<file path="src/rtl/ps2_scancode_decoder_if.sv">
// ps2_scancode_decoder_if
// Bundles the decoder's byte-stream input, key-event output and the
// command handshake towards the PS2 port.
//   slave  : the decoder side (consumes bytes/acks, produces events/commands)
//   master : the environment side (PS2 port + event consumer)
interface ps2_scancode_decoder_if;
  logic [7:0] received_data;
  logic       received_data_en;
  logic [7:0] key_code;
  logic       key_extended;
  logic       key_released;
  logic [7:0] key_ascii;
  logic       key_valid;
  logic       key_ready;
  logic       shift_state;
  logic       caps_lock;
  logic       overflow;
  logic [7:0] the_command;
  logic       send_command;
  logic       command_was_sent;
  logic       error_communication_timed_out;
  logic       led_error;

  modport slave (
    input  received_data, received_data_en, key_ready,
           command_was_sent, error_communication_timed_out,
    output key_code, key_extended, key_released, key_ascii, key_valid,
           shift_state, caps_lock, overflow, the_command, send_command,
           led_error
  );

  modport master (
    output received_data, received_data_en, key_ready,
           command_was_sent, error_communication_timed_out,
    input  key_code, key_extended, key_released, key_ascii, key_valid,
           shift_state, caps_lock, overflow, the_command, send_command,
           led_error
  );
endinterface

</file>
<file path="src/rtl/ps2_scancode_decoder.sv">
// ps2_scancode_decoder
// Parses a PS/2 Set-2 byte stream into single key events (make/break,
// extended, ASCII), tracks Shift/Caps Lock, and keeps the keyboard's
// Caps Lock LED in sync via ED <val> command pairs.
// Ports:
//   clk      : system clock
//   reset_n  : synchronous active-low reset
//   bus      : ps2_scancode_decoder_if.slave (byte stream, event, command)
// Parameter:
//   ACK_TIMEOUT : cycles to wait for 0xFA after each command byte
module ps2_scancode_decoder #(
  parameter int ACK_TIMEOUT = 50000
) (
  input logic                   clk,
  input logic                   reset_n,
  ps2_scancode_decoder_if.slave bus
);

  typedef enum logic [2:0] {P_IDLE, P_E0, P_F0, P_E0F0, P_PAUSE} p_state_t;
  typedef enum logic [2:0] {L_IDLE, L_SEND_ED, L_ACK1, L_SEND_VAL, L_ACK2} l_state_t;

  localparam int TW = (ACK_TIMEOUT > 1) ? $clog2(ACK_TIMEOUT) : 1;

  p_state_t   p_state, p_next;
  logic [2:0] skip_cnt, cnt_next;
  l_state_t   l_state;
  logic [TW-1:0] timer;

  logic [7:0] key_code, key_ascii, the_command;
  logic       key_extended, key_released, key_valid, overflow;
  logic       shift_l, shift_r, caps_lock, caps_held;
  logic       send_command, led_error, led_pending;

  logic       ev_fire, ev_ext, ev_rel, ack_seen, caps_toggle, shift_state;
  logic [7:0] ev_code, ev_ascii;

  assign shift_state = shift_l | shift_r;

  function automatic logic [7:0] ascii_of(input logic [7:0] c, input logic sh,
                                          input logic cl);
    logic [7:0] l;
    logic [7:0] r;
    l = 8'h00;
    r = 8'h00;
    case (c)
      8'h1C: l = "a"; 8'h32: l = "b"; 8'h21: l = "c"; 8'h23: l = "d";
      8'h24: l = "e"; 8'h2B: l = "f"; 8'h34: l = "g"; 8'h33: l = "h";
      8'h43: l = "i"; 8'h3B: l = "j"; 8'h42: l = "k"; 8'h4B: l = "l";
      8'h3A: l = "m"; 8'h31: l = "n"; 8'h44: l = "o"; 8'h4D: l = "p";
      8'h15: l = "q"; 8'h2D: l = "r"; 8'h1B: l = "s"; 8'h2C: l = "t";
      8'h3C: l = "u"; 8'h2A: l = "v"; 8'h1D: l = "w"; 8'h22: l = "x";
      8'h35: l = "y"; 8'h1A: l = "z";
      default: l = 8'h00;
    endcase
    case (c)
      8'h45: r = sh ? ")" : "0"; 8'h16: r = sh ? "!" : "1";
      8'h1E: r = sh ? "@" : "2"; 8'h26: r = sh ? "#" : "3";
      8'h25: r = sh ? "$" : "4"; 8'h2E: r = sh ? "%" : "5";
      8'h36: r = sh ? "^" : "6"; 8'h3D: r = sh ? "&" : "7";
      8'h3E: r = sh ? "*" : "8"; 8'h46: r = sh ? "(" : "9";
      8'h29: r = 8'h20; 8'h5A: r = 8'h0D; 8'h66: r = 8'h08;
      8'h0D: r = 8'h09; 8'h76: r = 8'h1B;
      default: r = 8'h00;
    endcase
    if (l != 8'h00) r = (sh ^ cl) ? (l - 8'h20) : l;
    return r;
  endfunction

  // Byte classification in the current parse state.
  always_comb begin
    p_next   = p_state;
    cnt_next = skip_cnt;
    ev_fire  = 1'b0;
    ev_ext   = 1'b0;
    ev_rel   = 1'b0;
    ev_code  = bus.received_data;
    ack_seen = 1'b0;
    if (bus.received_data_en) begin
      case (p_state)
        P_IDLE: begin
          case (bus.received_data)
            8'hE0: p_next = P_E0;
            8'hF0: p_next = P_F0;
            8'hE1: begin p_next = P_PAUSE; cnt_next = 3'd7; end
            8'hFA: ack_seen = 1'b1;
            8'hAA, 8'hEE, 8'hFE, 8'h00, 8'hFF: begin end
            default: ev_fire = 1'b1;
          endcase
        end
        P_E0: begin
          if (bus.received_data == 8'hF0) p_next = P_E0F0;
          else begin
            p_next = P_IDLE;
            if (bus.received_data != 8'h12 && bus.received_data != 8'h59) begin
              ev_fire = 1'b1;
              ev_ext  = 1'b1;
            end
          end
        end
        P_F0: begin
          p_next  = P_IDLE;
          ev_fire = 1'b1;
          ev_rel  = 1'b1;
        end
        P_E0F0: begin
          p_next = P_IDLE;
          if (bus.received_data != 8'h12 && bus.received_data != 8'h59) begin
            ev_fire = 1'b1;
            ev_ext  = 1'b1;
            ev_rel  = 1'b1;
          end
        end
        P_PAUSE: begin
          cnt_next = skip_cnt - 3'd1;
          // The 7 bytes following E1 are swallowed; the last one emits Pause.
          if (skip_cnt <= 3'd1) begin
            p_next   = P_IDLE;
            cnt_next = 3'd0;
            ev_fire  = 1'b1;
            ev_ext   = 1'b1;
            ev_code  = 8'h77;
          end
        end
        default: p_next = P_IDLE;
      endcase
    end
  end

  assign ev_ascii    = ev_ext ? 8'h00 : ascii_of(ev_code, shift_state, caps_lock);
  assign caps_toggle = ev_fire && !ev_ext && !ev_rel && ev_code == 8'h58 && !caps_held;

  // Parser, event register and modifiers.
  always_ff @(posedge clk) begin
    if (!reset_n) begin
      p_state      <= P_IDLE;
      skip_cnt     <= 3'd0;
      key_code     <= 8'h00;
      key_ascii    <= 8'h00;
      key_extended <= 1'b0;
      key_released <= 1'b0;
      key_valid    <= 1'b0;
      overflow     <= 1'b0;
      shift_l      <= 1'b0;
      shift_r      <= 1'b0;
      caps_lock    <= 1'b0;
      caps_held    <= 1'b0;
    end else begin
      p_state  <= p_next;
      skip_cnt <= cnt_next;
      if (ev_fire) begin
        if (!key_valid || bus.key_ready) begin
          key_code     <= ev_code;
          key_ascii    <= ev_ascii;
          key_extended <= ev_ext;
          key_released <= ev_rel;
          key_valid    <= 1'b1;
        end else begin
          overflow <= 1'b1;
        end
        // Modifiers track the keyboard even when the event itself is dropped.
        if (!ev_ext) begin
          if (ev_code == 8'h12) shift_l <= !ev_rel;
          if (ev_code == 8'h59) shift_r <= !ev_rel;
          if (ev_code == 8'h58) begin
            caps_held <= !ev_rel;
            if (caps_toggle) caps_lock <= ~caps_lock;
          end
        end
      end else if (key_valid && bus.key_ready) begin
        key_valid <= 1'b0;
      end
    end
  end

  // LED update sequencer: ED, ack, value, ack.
  always_ff @(posedge clk) begin
    if (!reset_n) begin
      l_state      <= L_IDLE;
      timer        <= '0;
      the_command  <= 8'h00;
      send_command <= 1'b0;
      led_error    <= 1'b0;
      led_pending  <= 1'b0;
    end else begin
      case (l_state)
        L_IDLE: begin
          if (led_pending) begin
            led_pending  <= 1'b0;
            l_state      <= L_SEND_ED;
            the_command  <= 8'hED;
            send_command <= 1'b1;
          end
        end
        L_SEND_ED, L_SEND_VAL: begin
          if (bus.error_communication_timed_out) begin
            led_error    <= 1'b1;
            send_command <= 1'b0;
            l_state      <= L_IDLE;
          end else if (bus.command_was_sent) begin
            send_command <= 1'b0;
            timer        <= '0;
            l_state      <= (l_state == L_SEND_ED) ? L_ACK1 : L_ACK2;
          end
        end
        L_ACK1, L_ACK2: begin
          if (ack_seen) begin
            if (l_state == L_ACK1) begin
              l_state      <= L_SEND_VAL;
              the_command  <= {5'b0, caps_lock, 2'b0};
              send_command <= 1'b1;
            end else begin
              l_state <= L_IDLE;
            end
          end else if (timer == TW'(ACK_TIMEOUT - 1)) begin
            led_error <= 1'b1;
            l_state   <= L_IDLE;
          end else begin
            timer <= timer + TW'(1);
          end
        end
        default: l_state <= L_IDLE;
      endcase
      // A toggle arriving while busy queues one more update with the latest value.
      if (caps_toggle) led_pending <= 1'b1;
    end
  end

  assign bus.key_code     = key_code;
  assign bus.key_extended = key_extended;
  assign bus.key_released = key_released;
  assign bus.key_ascii    = key_ascii;
  assign bus.key_valid    = key_valid;
  assign bus.shift_state  = shift_state;
  assign bus.caps_lock    = caps_lock;
  assign bus.overflow     = overflow;
  assign bus.the_command  = the_command;
  assign bus.send_command = send_command;
  assign bus.led_error    = led_error;

endmodule

</file>
<file path="src/flat_wrapper.sv">
// flat-port wrapper written by rule: the top's interface ports become plain ports
module ps2_scancode_decoder_flat 
#(
  parameter int ACK_TIMEOUT = 50000
)
  (clk, reset_n, bus_received_data, bus_received_data_en, bus_key_ready, bus_command_was_sent, bus_error_communication_timed_out, bus_key_code, bus_key_extended, bus_key_released, bus_key_ascii, bus_key_valid, bus_shift_state, bus_caps_lock, bus_overflow, bus_the_command, bus_send_command, bus_led_error);
  ps2_scancode_decoder_if bus_i ();
  input logic clk;
  input logic reset_n;
  input wire logic [$bits(bus_i.received_data)-1:0] bus_received_data;
  input wire logic [$bits(bus_i.received_data_en)-1:0] bus_received_data_en;
  input wire logic [$bits(bus_i.key_ready)-1:0] bus_key_ready;
  input wire logic [$bits(bus_i.command_was_sent)-1:0] bus_command_was_sent;
  input wire logic [$bits(bus_i.error_communication_timed_out)-1:0] bus_error_communication_timed_out;
  output wire logic [$bits(bus_i.key_code)-1:0] bus_key_code;
  output wire logic [$bits(bus_i.key_extended)-1:0] bus_key_extended;
  output wire logic [$bits(bus_i.key_released)-1:0] bus_key_released;
  output wire logic [$bits(bus_i.key_ascii)-1:0] bus_key_ascii;
  output wire logic [$bits(bus_i.key_valid)-1:0] bus_key_valid;
  output wire logic [$bits(bus_i.shift_state)-1:0] bus_shift_state;
  output wire logic [$bits(bus_i.caps_lock)-1:0] bus_caps_lock;
  output wire logic [$bits(bus_i.overflow)-1:0] bus_overflow;
  output wire logic [$bits(bus_i.the_command)-1:0] bus_the_command;
  output wire logic [$bits(bus_i.send_command)-1:0] bus_send_command;
  output wire logic [$bits(bus_i.led_error)-1:0] bus_led_error;
  assign bus_i.received_data = bus_received_data;
  assign bus_i.received_data_en = bus_received_data_en;
  assign bus_i.key_ready = bus_key_ready;
  assign bus_i.command_was_sent = bus_command_was_sent;
  assign bus_i.error_communication_timed_out = bus_error_communication_timed_out;
  assign bus_key_code = bus_i.key_code;
  assign bus_key_extended = bus_i.key_extended;
  assign bus_key_released = bus_i.key_released;
  assign bus_key_ascii = bus_i.key_ascii;
  assign bus_key_valid = bus_i.key_valid;
  assign bus_shift_state = bus_i.shift_state;
  assign bus_caps_lock = bus_i.caps_lock;
  assign bus_overflow = bus_i.overflow;
  assign bus_the_command = bus_i.the_command;
  assign bus_send_command = bus_i.send_command;
  assign bus_led_error = bus_i.led_error;
  ps2_scancode_decoder #(.ACK_TIMEOUT(ACK_TIMEOUT)) u_core (.clk(clk), .reset_n(reset_n), .bus(bus_i));
endmodule
</file>
<file path="config.mk">
export PLATFORM = ihp-sg13g2
export DESIGN_NAME = ps2_scancode_decoder_flat
export DESIGN_NICKNAME = d
export VERILOG_FILES = /design/src/rtl/ps2_scancode_decoder_if.sv /design/src/rtl/ps2_scancode_decoder.sv /design/src/flat_wrapper.sv
export SDC_FILE = /design/constraint.sdc
export NUM_CORES = 1
export LEC_CHECK = 0
export BUFFER_PORTS_ARGS = -buffer_cell sg13g2_buf_2
export CORE_ASPECT_RATIO = 2
export CORE_MARGIN = 18
export CORE_UTILIZATION = 54
export CTS_CLUSTER_SIZE = 4
export DETAILED_ROUTE_END_ITERATION = 10
export PLACE_DENSITY = 0.75
export SLEW_MARGIN = 20
export SYNTH_ARGS = -nofsm -noshare
export SYNTH_HDL_FRONTEND = slang
export SYNTH_SLANG_ARGS = --single-unit
</file>
<file path="constraint.sdc">
create_clock -name clk -period 1.68 [get_ports clk]
set_input_delay 0.168 -clock clk [delete_from_list [all_inputs] [get_ports clk]]
set_output_delay 0.168 -clock clk [all_outputs]
set_load 0.01 [all_outputs]
</file>
# Word-level counts from Yosys, hierarchy flattened
# Memories as Yosys holds them, arrays and structs flattened.
# Cells that the tools add are included.
[word_totals] output_inout_bits=32 wordCells=188 mem_bits_ro=896 n_memories=1 ff_bits=60 inputBits=14
[classes] n_addsub=3 magnitude_cmp=1 mux=70 n_bitwise=5 n_reduce_logical=38 n_eq_ne=52
[mem_list] memory="(no name shown)" depth=128 width=7 read_ports=1 rd_ports_with_merged_regs=0 wr=0 line="ps2_scancode_decoder.sv:45" text="case (c)"
[op_table] operator="8-bit case mux with 15 select lines" count=1
[op_table] operator="8-bit two-way mux" count=10
[op_table] operator="8-bit equality test, second input constant" count=8
[op_table] operator="16-bit two-way mux" count=4
[op_table] operator="8-bit by 6-bit equality test with 1-bit output, second input constant" count=7
[op_table] operator="8-bit by 7-bit equality test with 1-bit output, second input constant" count=7
[op_table] operator="5-bit two-way mux" count=8
[op_table] operator="16-bit case mux with 2 select lines" count=1
[op_table] operator="3-bit two-way mux" count=9
[op_table] operator="3-bit case mux with 3 select lines" count=3
[op_table] operator="8-bit by 5-bit equality test with 1-bit output, second input constant" count=3
[op_table] operator="1-bit two-way mux" count=23
[op_table] operator="3-bit AND reduction" count=6
[op_table] operator="16-bit by 1-bit adder with 16-bit output, second input constant" count=1
[op_table] operator="16-bit equality test, second input constant" count=1
[op_table] operator="8-bit case mux with 2 select lines" count=1
[op_table] operator="7-bit two-way mux" count=2
[op_table] operator="2-bit inequality test, second input constant" count=7
[op_table] operator="3-bit by 2-bit equality test with 1-bit output, second input constant" count=4
[op_table] operator="4-bit AND reduction" count=3
[op_table] operator="2-bit by 1-bit inequality test with 1-bit output, second input constant" count=5
[op_table] operator="5-bit AND reduction" count=2
[op_table] operator="2-bit nonzero test" count=5
[op_table] operator="9-bit OR reduction" count=1
[op_table] operator="other kinds (28)" count=47

# Depth between registers and ports, before layout
# Gate-level depths: netlist of the first run.
[depth] ltp_word=12 ltp_mapped=11 mapped_depth_nobuf=8

# Least setup slack after synthesis of the first run
# Ideal clock, no wire load.
[synth_timing] kind="input port to flip-flop" from="input port bus_received_data[4]" to="register u_core.caps_lock (netlist: u_core.bus.caps_lock)" path_stages=9 arrival_time_ns=1.307 required_ns=1.562 n_path_buf=2 setup_ns=0.118 path_slack_ns=0.256 cell_sequence="buf_8 and4_2 nand3_1 o21ai_1 o21ai_1 buf_4 nor4_2 nand4_1 mux2_1"
[synth_between] elab_chain_len=12 elab_cells_between_ends=34 cone_classes="eq/ne: 11; mux: 12; bitwise: 1; reduce/logical: 10"
[synth_lines] element="start, declared" line="flat_wrapper.sv:10" text="input wire logic [$bits(bus_i.received_data)-1:0] bus_received_data;"
[synth_lines] element="8-bit by 5-bit inequality test with 1-bit output or 8-bit by 7-bit inequality test with 1-bit output (tied branches)" line="ps2_scancode_decoder.sv:94, ps2_scancode_decoder.sv:107"
[synth_lines] element="1-bit logical AND" line="ps2_scancode_decoder.sv:94, ps2_scancode_decoder.sv:107"
[synth_lines] element="1-bit two-way mux" line="ps2_scancode_decoder.sv:94, ps2_scancode_decoder.sv:107"
[synth_lines] element="1-bit two-way mux" line="ps2_scancode_decoder.sv:91" text="if (bus.received_data == 8'hF0) p_next = P_E0F0;"
[synth_lines] element="1-bit case mux with 3 select lines" line="ps2_scancode_decoder.sv:79" text="case (p_state)"
[synth_lines] element="1-bit two-way mux" line="ps2_scancode_decoder.sv:78" text="if (bus.received_data_en) begin"
[synth_lines] element="1-bit zero test" line="ps2_scancode_decoder.sv:130" text="assign caps_toggle = ev_fire && !ev_ext && !ev_rel && ev_code == 8'h58 && !caps_held;"
[synth_lines] element="1-bit logical AND (4 in series)" line="ps2_scancode_decoder.sv:130"
[synth_lines] element="4-bit AND reduction (no line) (*)"
[synth_lines] element="end signal, assigned" line="ps2_scancode_decoder.sv:166" text="if (caps_toggle) caps_lock <= ~caps_lock;"
[synth_lines] element="end, declared" line="ps2_scancode_decoder.sv:31" text="logic shift_l, shift_r, caps_lock, caps_held;"
# Every way passes the cells marked *; elsewhere a longest branch is shown, timed or not.
# A chain may end at the register's enable or synchronous reset.

# Final worst setup path of the first run
[layout_timing] from="register u_core.p_state[2]" to="register u_core.key_ascii[5] (netlist: u_core.bus.key_ascii[5])"
[layout_between] elab_chain_len=9 elab_cells_between_ends=35 cone_classes="add/sub: 1; eq/ne: 19; mux: 11; reduce/logical: 3; memory: 1"
[layout_lines] element="start, declared" line="ps2_scancode_decoder.sv:24" text="p_state_t p_state, p_next;"
[layout_lines] element="start signal, assigned" line="ps2_scancode_decoder.sv:148" text="p_state <= p_next;"
[layout_lines] element="3-bit equality test" line="ps2_scancode_decoder.sv:79"
[layout_lines] element="8-bit two-way mux" line="ps2_scancode_decoder.sv:79"
[layout_lines] element="8-bit two-way mux" line="ps2_scancode_decoder.sv:78"
[layout_lines] element="memory 128 x 7 bit"
[layout_lines] element="8-bit two-way mux" line="ps2_scancode_decoder.sv:45"
[layout_lines] element="8-bit by 6-bit subtractor with 8-bit output" line="ps2_scancode_decoder.sv:65" text="if (l != 8'h00) r = (sh ^ cl) ? (l - 8'h20) : l;"
[layout_lines] element="8-bit two-way mux (2 in series)" line="ps2_scancode_decoder.sv:65"
[layout_lines] element="8-bit two-way mux" line="ps2_scancode_decoder.sv:129" text="assign ev_ascii = ev_ext ? 8'h00 : ascii_of(ev_code, shift_state, caps_lock);"
[layout_lines] element="end signal, assigned" line="ps2_scancode_decoder.sv:153" text="key_ascii <= ev_ascii;"
[layout_lines] element="end, declared" line="ps2_scancode_decoder.sv:29" text="logic [7:0] key_code, key_ascii, the_command;"
# Parallel ways exist; a longest one is shown, timed or not.

==> results of run 1 <==
==> final cells by class <==
cell class / instances / share of cell area
clock buffer: 9 / 0.0259
clock inverter: 3 / 0.00200
inverter: 30 / 0.0200
multi-input combinational: 401 / 0.474
sequential: 53 / 0.317
tie: 56 / 0.0497
timing repair buffer: 111 / 0.112
==> cells in the final DEF, fill, tap and decap left out, drive strengths merged, types with 7 or more instances in the layout <==
cell / instances
a21oi: 33
a221oi: 9
a22oi: 16
and2: 22
and4: 7
buf: 120
dfrbpq: 53
inv: 33
mux2: 7
nand2: 28
nand2b: 15
nand3: 43
nand4: 26
nor2: 59
nor2b: 27
nor3: 11
nor4: 9
o21ai: 54
or2: 8
tiehi: 53
xor2: 12
==> worst paths after layout <==
check / start / end / slack, ps / cells after the start
worst max-delay path: u_core.p_state[2] / u_core.bus.key_ascii[5] / 200 / 8
worst min-delay path: reset_n / u_core.bus.the_command[2] / 230 / 2
worst max register to register: u_core.p_state[2] / u_core.bus.key_ascii[5] / 200 / 8
worst min register to register: u_core.bus.send_command / u_core.bus.send_command / 290 / 2
==> metrics by stage <==
stage / cell area [µm²] / power, mW
after floorplan: 7540 / 1.96
after global placement: 7950 / 2.05
after detailed placement: 7950 / 2.05
after CTS: 8180 / 2.75
after global routing: 8180 / 2.83
final: 8180 / 2.74
==> synthesized netlist by cell type, drive strengths merged (7+ instances only) <==
master | count | area share
a21oi | 33 | 0.042
a221oi | 9 | 0.018
a22oi | 16 | 0.024
and2 | 22 | 0.028
and4 | 7 | 0.014
buf | 56 | 0.070
dfrbpq | 53 | 0.36
inv | 30 | 0.023
mux2 | 7 | 0.018
nand2 | 28 | 0.029
nand2b | 15 | 0.019
nand3 | 43 | 0.055
nand4 | 26 | 0.040
nor2 | 59 | 0.060
nor2b | 27 | 0.034
nor3 | 11 | 0.014
nor4 | 9 | 0.015
o21ai | 54 | 0.069
or2 | 8 | 0.010
xor2 | 12 | 0.024
==> state kept, by name, summed over array words and instances, names as in the netlist, 2 cells and up <==
name,count
u_core.skip_cnt,3
u_core.timer,16
u_core.bus.key_ascii,7
u_core.bus.key_code,8
u_core.p_state,3
u_core.bus.the_command,2
u_core.l_state,3
==> worst reg2reg max path, stage by stage (launching register included) <==
cell,delay [ps]
dfrbpq_1,230
nor2b_1,150
and2_1,150
nand4_1,140
nand4_1,90
buf_1,110
buf_1,150
nand4_1,200
o21ai_1,130
==> kinds of logic (layout without fill, tap and decap cells) <==
family                    after synthesis  after routing  share of synthesized area
other                                   2             56                    0.00203
muxes                                   7              7                     0.0178
xor gates and xnor gates               17             17                     0.0345
buffers and inverters                  86            153                     0.0926
DFF                                    53             53                      0.363
and+or+nand+nor                       264            264                      0.335
AOI/OAI and AO/OA                     113            113                      0.155
==> per-layer routing <==
| metal | routed length, µm | GRT usage |
|---|---|---|
| Metal5 | 31 | 0 |
| Metal3 | 5130 | 0.103 |
| Metal2 | 8930 | 0.303 |
| Metal4 | 2130 | 0.0157 |
==> power by group through the flow <==
stage | Sequential, mW | Clock (mW) | Combinational, mW
finish | 1.75 | 0.695 | 0.294
global route | 1.75 | 0.757 | 0.322
CTS | 1.75 | 0.715 | 0.288
detailed placement | 1.76 | 0 | 0.287
global placement | 1.76 | 0 | 0.285
floorplan | 1.77 | 0 | 0.191
==> results.toml, run 1 <==
[setup_path]
crit_type = "reg2reg"
crit_buf_inv = 2
cp_max_fo = 7
start_kind = "flip-flop"
crit_path_cell_trace = "nor2b_1 > and2_1 > nand4_1 > nand4_1 > buf_1 > buf_1 > nand4_1 > o21ai_1"
critPathArrivalTime_ps = 1520
crit_family = "simple AND/OR/NAND/NOR gates"
end_kind = "flip-flop"
cpMostUsedCell = "nand4_1"
critPathMaxStageDelay_ps = 230
cpMaxStageDelayCell = "dfrbpq_1"
required_ps = 1720

[cts]
post-cts-setup-buffers = 0
cts_resized = 0
root_buffer = "buf_8"
clk_path_buf_depth = 2
cts_buffers = 9
cts_tree = "done"
worstSkewPairLatency_ps = 170
cts_sinks = 53
holdBufCountCts = 0
clk_pin_slew_ps = 30
h-tree-depth = 3

[grt]
grt_pass1_vias = 3905
grt_pass1_wl_mm = 25.4
grt_max_degree = 9
grt_use_total = 0.0980
antenna_found_initial = 0
grt_overflow = 0

[flow_run]
cap_violations = 0

[routing]
wirelength_mm = 16.2
ant_nets = 0
first_pass_iters = 4
drc_errors = 0
drtIter0Drc = 413
vias_per_cell = 6.42
dr_total_vias = 4257
avgRoutedWirePerCell_um = 24.5

[sta]
max_freq_mhz = 678
setup_ws_ps = 205
slew_headroom = 0.866
hold_viol = 0
finalSetupTns_ps = 0
drv_fanout = 0
hold_slack_ps = 227
setup_viol = 0
finalCritPeriodShare = 0.878
rsz0062_at_grt = "no"
slew_viol_final = 0
period_needed_ps = 1480
finClkSkew_ps = 2.92
worst_pin_slew_ps = 335

[die]
top_level_ports = 46
dieArea_um2 = 23300
die_height_um = 199
taps = 0
die_width_um = 117
coreArea_um2 = 12900
initial_utilization = 0.555
row_count = 42

[placed_design]
place_ws_ps = 98.1
hpwl_mm = 13.5
portBuffers = 42
placed_cells = 651
place.gp.congestion = 0.662

[yosys]
avgSynthCellArea_um2 = 13.2
synth_cells = 542
yosys_warnings = 1
seq_area_frac_synth = 0.363
ys_types = 35
syn_area_um2 = 7150
ys_ff_latch = 53
ys.flop_type = "dfrbpq_1"

[power]
total_leakage_power_nw = 315
power.switching_mw = 0.497
share_seq_of_total_power = 0.639
swShare = 0.182
combPwrFrac = 0.107
p_clk_frac = 0.254
internal_power_mw = 2.24
ir_drop_uv = 2220
powerDensity_nw_per_um2 = 335

[layout]
stdcell_count = 663
drive_gt1_frac = 0.0920
fillCellCount = 751
multi_input_area_um2 = 3880
seqCellArea_um2 = 2600
antenna_cells = 0
fin_nets = 676
final_core_util = 0.635
syn_to_final_growth_pct = 14.5

[worst_hold_path]
hp-class = "in2reg"

[status]
status = "complete, no violations"
(Power assumes the default switching activity.)
==> run 2, diff against run 1 <==
--- a/config.mk
+++ b/config.mk
@@ -9,6 +9,7 @@
 export CORE_ASPECT_RATIO = 2
 export CORE_MARGIN = 18
 export CORE_UTILIZATION = 54
+export CTS_BUF_LIST = sg13g2_buf_8 sg13g2_buf_16
 export CTS_CLUSTER_SIZE = 4
 export DETAILED_ROUTE_END_ITERATION = 10
 export PLACE_DENSITY = 0.75
==> constraint.sdc (replaced) <==
create_clock -name clk -period 1.68 [get_ports clk]
set_input_delay 0.084 -clock clk [delete_from_list [all_inputs] [get_ports clk]]
set_output_delay 0.084 -clock clk [all_outputs]
set_load 0.01 [all_outputs]
==> run 2 against run 1 <==
Fmax decreased by 3.0%. First-iteration DRC count increased by 14%. Setup slack got worse by 45 ps. Clock-buffer cell count unchanged. Sequential share of layout area increased by 0.18 points. Via count decreased by 0.40%. Hold slack got worse by 82 ps. Largest power group unchanged.
==> results.toml, run 2 (same netlist as run 1, synthesis figures left out) <==
[setup_path]
cp_max_fo = 4
crit_type = "reg2reg"
required_ps = 1740
critPathArrivalTime_ps = 1580
end_kind = "flip-flop"
start_kind = "flip-flop"

[routing]
first_pass_iters = 5
vias_per_cell = 6.44
avgRoutedWirePerCell_um = 25.2
dr_total_vias = 4240
ant_nets = 0
drc_errors = 0
drtIter0Drc = 472
wirelength_mm = 16.6

[die]
taps = 0
top_level_ports = 46
row_count = 42
die_width_um = 117
die_height_um = 199
coreArea_um2 = 12900
dieArea_um2 = 23300
initial_utilization = 0.555

[status]
status = "complete, no violations"

[cts]
cts_tree = "done"
cts_buffers = 9
clk_path_buf_depth = 2
worstSkewPairLatency_ps = 180
root_buffer = "buf_8"
clk_pin_slew_ps = 30
h-tree-depth = 3
holdBufCountCts = 0
cts_sinks = 53

[sta]
max_freq_mhz = 658
slew_headroom = 0.871
period_needed_ps = 1520
drv_fanout = 0
finalCritPeriodShare = 0.905
slew_viol_final = 0
setup_viol = 0
finalSetupTns_ps = 0
hold_viol = 0
worst_pin_slew_ps = 325
finClkSkew_ps = 2.55
rsz0062_at_grt = "no"
hold_slack_ps = 145

[worst_hold_path]
hp-class = "in2reg"

[grt]
grt_max_degree = 9
antenna_found_initial = 0
grt_pass1_vias = 3939
grt_use_total = 0.100
grt_overflow = 0
grt_pass1_wl_mm = 25.9

[power]
ir_drop_uv = 2090
powerDensity_nw_per_um2 = 337
p_total_mw = 2.74
total_leakage_power_nw = 323

[layout]
drive_gt1_frac = 0.0942
fillCellCount = 731
syn_to_final_growth_pct = 13.8
final_common_cell = "buf_1"
layout_common_cells = "58 x buf_1, 57 x nor2_1, 54 x o21ai_1, 53 x dfrbpq_1, 53 x tiehi"
antenna_cells = 0
largest_reg_flops = 16
top_regs = "u_core.timer x16, u_core.bus.key_code x8, u_core.bus.key_ascii x7"
largest-register = "u_core.timer"
fin_nets = 671

[flow_run]
cap_violations = 0

[placed_design]
hpwl_mm = 13.8
place.gp.congestion = 0.648
portBuffers = 42
[run 2: changes by cell type in the layout (fill, tap and decap cells not counted), sizes merged]
cell  before  now
buf      120  115
[run 2: worst max-delay path, stage by stage (launching register included)]
cell and delay (ps):
dfrbpq_1 220, nand4_1 220, nor4_1 300, buf_1 180, o21ai_1 130, nor2b_1 110
mux2_1 180, and2_1 70
[run 2: final cells by class]
class	count	area [µm²]	share of cell area
clock inverter	3	16.3	0.00201
sequential	53	2600	0.319
tie	56	406	0.0500
multi-input combinational	401	3880	0.477
timing repair buffer	106	862	0.106
inverter	30	163	0.0201
clock buffer	9	212	0.0261
[run 2: what timing repair did]
action                                  in CTS  in global routing
gates resized for setup                      0                  1
hold endpoints to repair                     0                  0
endpoints found under the setup margin       0                  1
setup buffers                                0                  0
[run 2: path summary, 6_finish.rpt]
kind	startpoint	endpoint	slack [ps]	cells after the start
setup / recovery	u_core.timer[1]	u_core.bus.the_command[2]	160	7
hold / removal	reset_n	u_core.bus.the_command[2]	150	2
setup reg to reg	u_core.timer[1]	u_core.bus.the_command[2]	160	7
hold reg to reg	u_core.shift_r	u_core.shift_r	290	2
[run 2: per-layer routing]
layer | vias to the layer above | GRT usage | routed length (µm)
Metal1 | 2088 | - | -
Metal2 | 1894 | 0.301 | 9170
Metal3 | 252 | 0.104 | 5280
Metal4 | 6 | 0.0270 | 2150
Metal5 | - | 0 | 5
[run 2: power breakdown]
| part | switching, mW | total [mW] | internal [mW] |
|---|---|---|---|
| Combinational | 0.194 | 0.296 | 0.102 |
| Clock | 0.298 | 0.698 | 0.399 |
| Sequential | 0.0107 | 1.75 | 1.74 |
[run 2: per-stage QoR]
step            util  cell area, µm²  cells  setup slack (ps)
5_1_grt        0.632            8140    658              3.86
2_1_floorplan      -            7540    596               303
6_report       0.632            8140    658               159
3_5_place_dp   0.614            7900    646               116
3_3_place_gp   0.614            7900    646               150
4_1_cts        0.631            8130    658               123
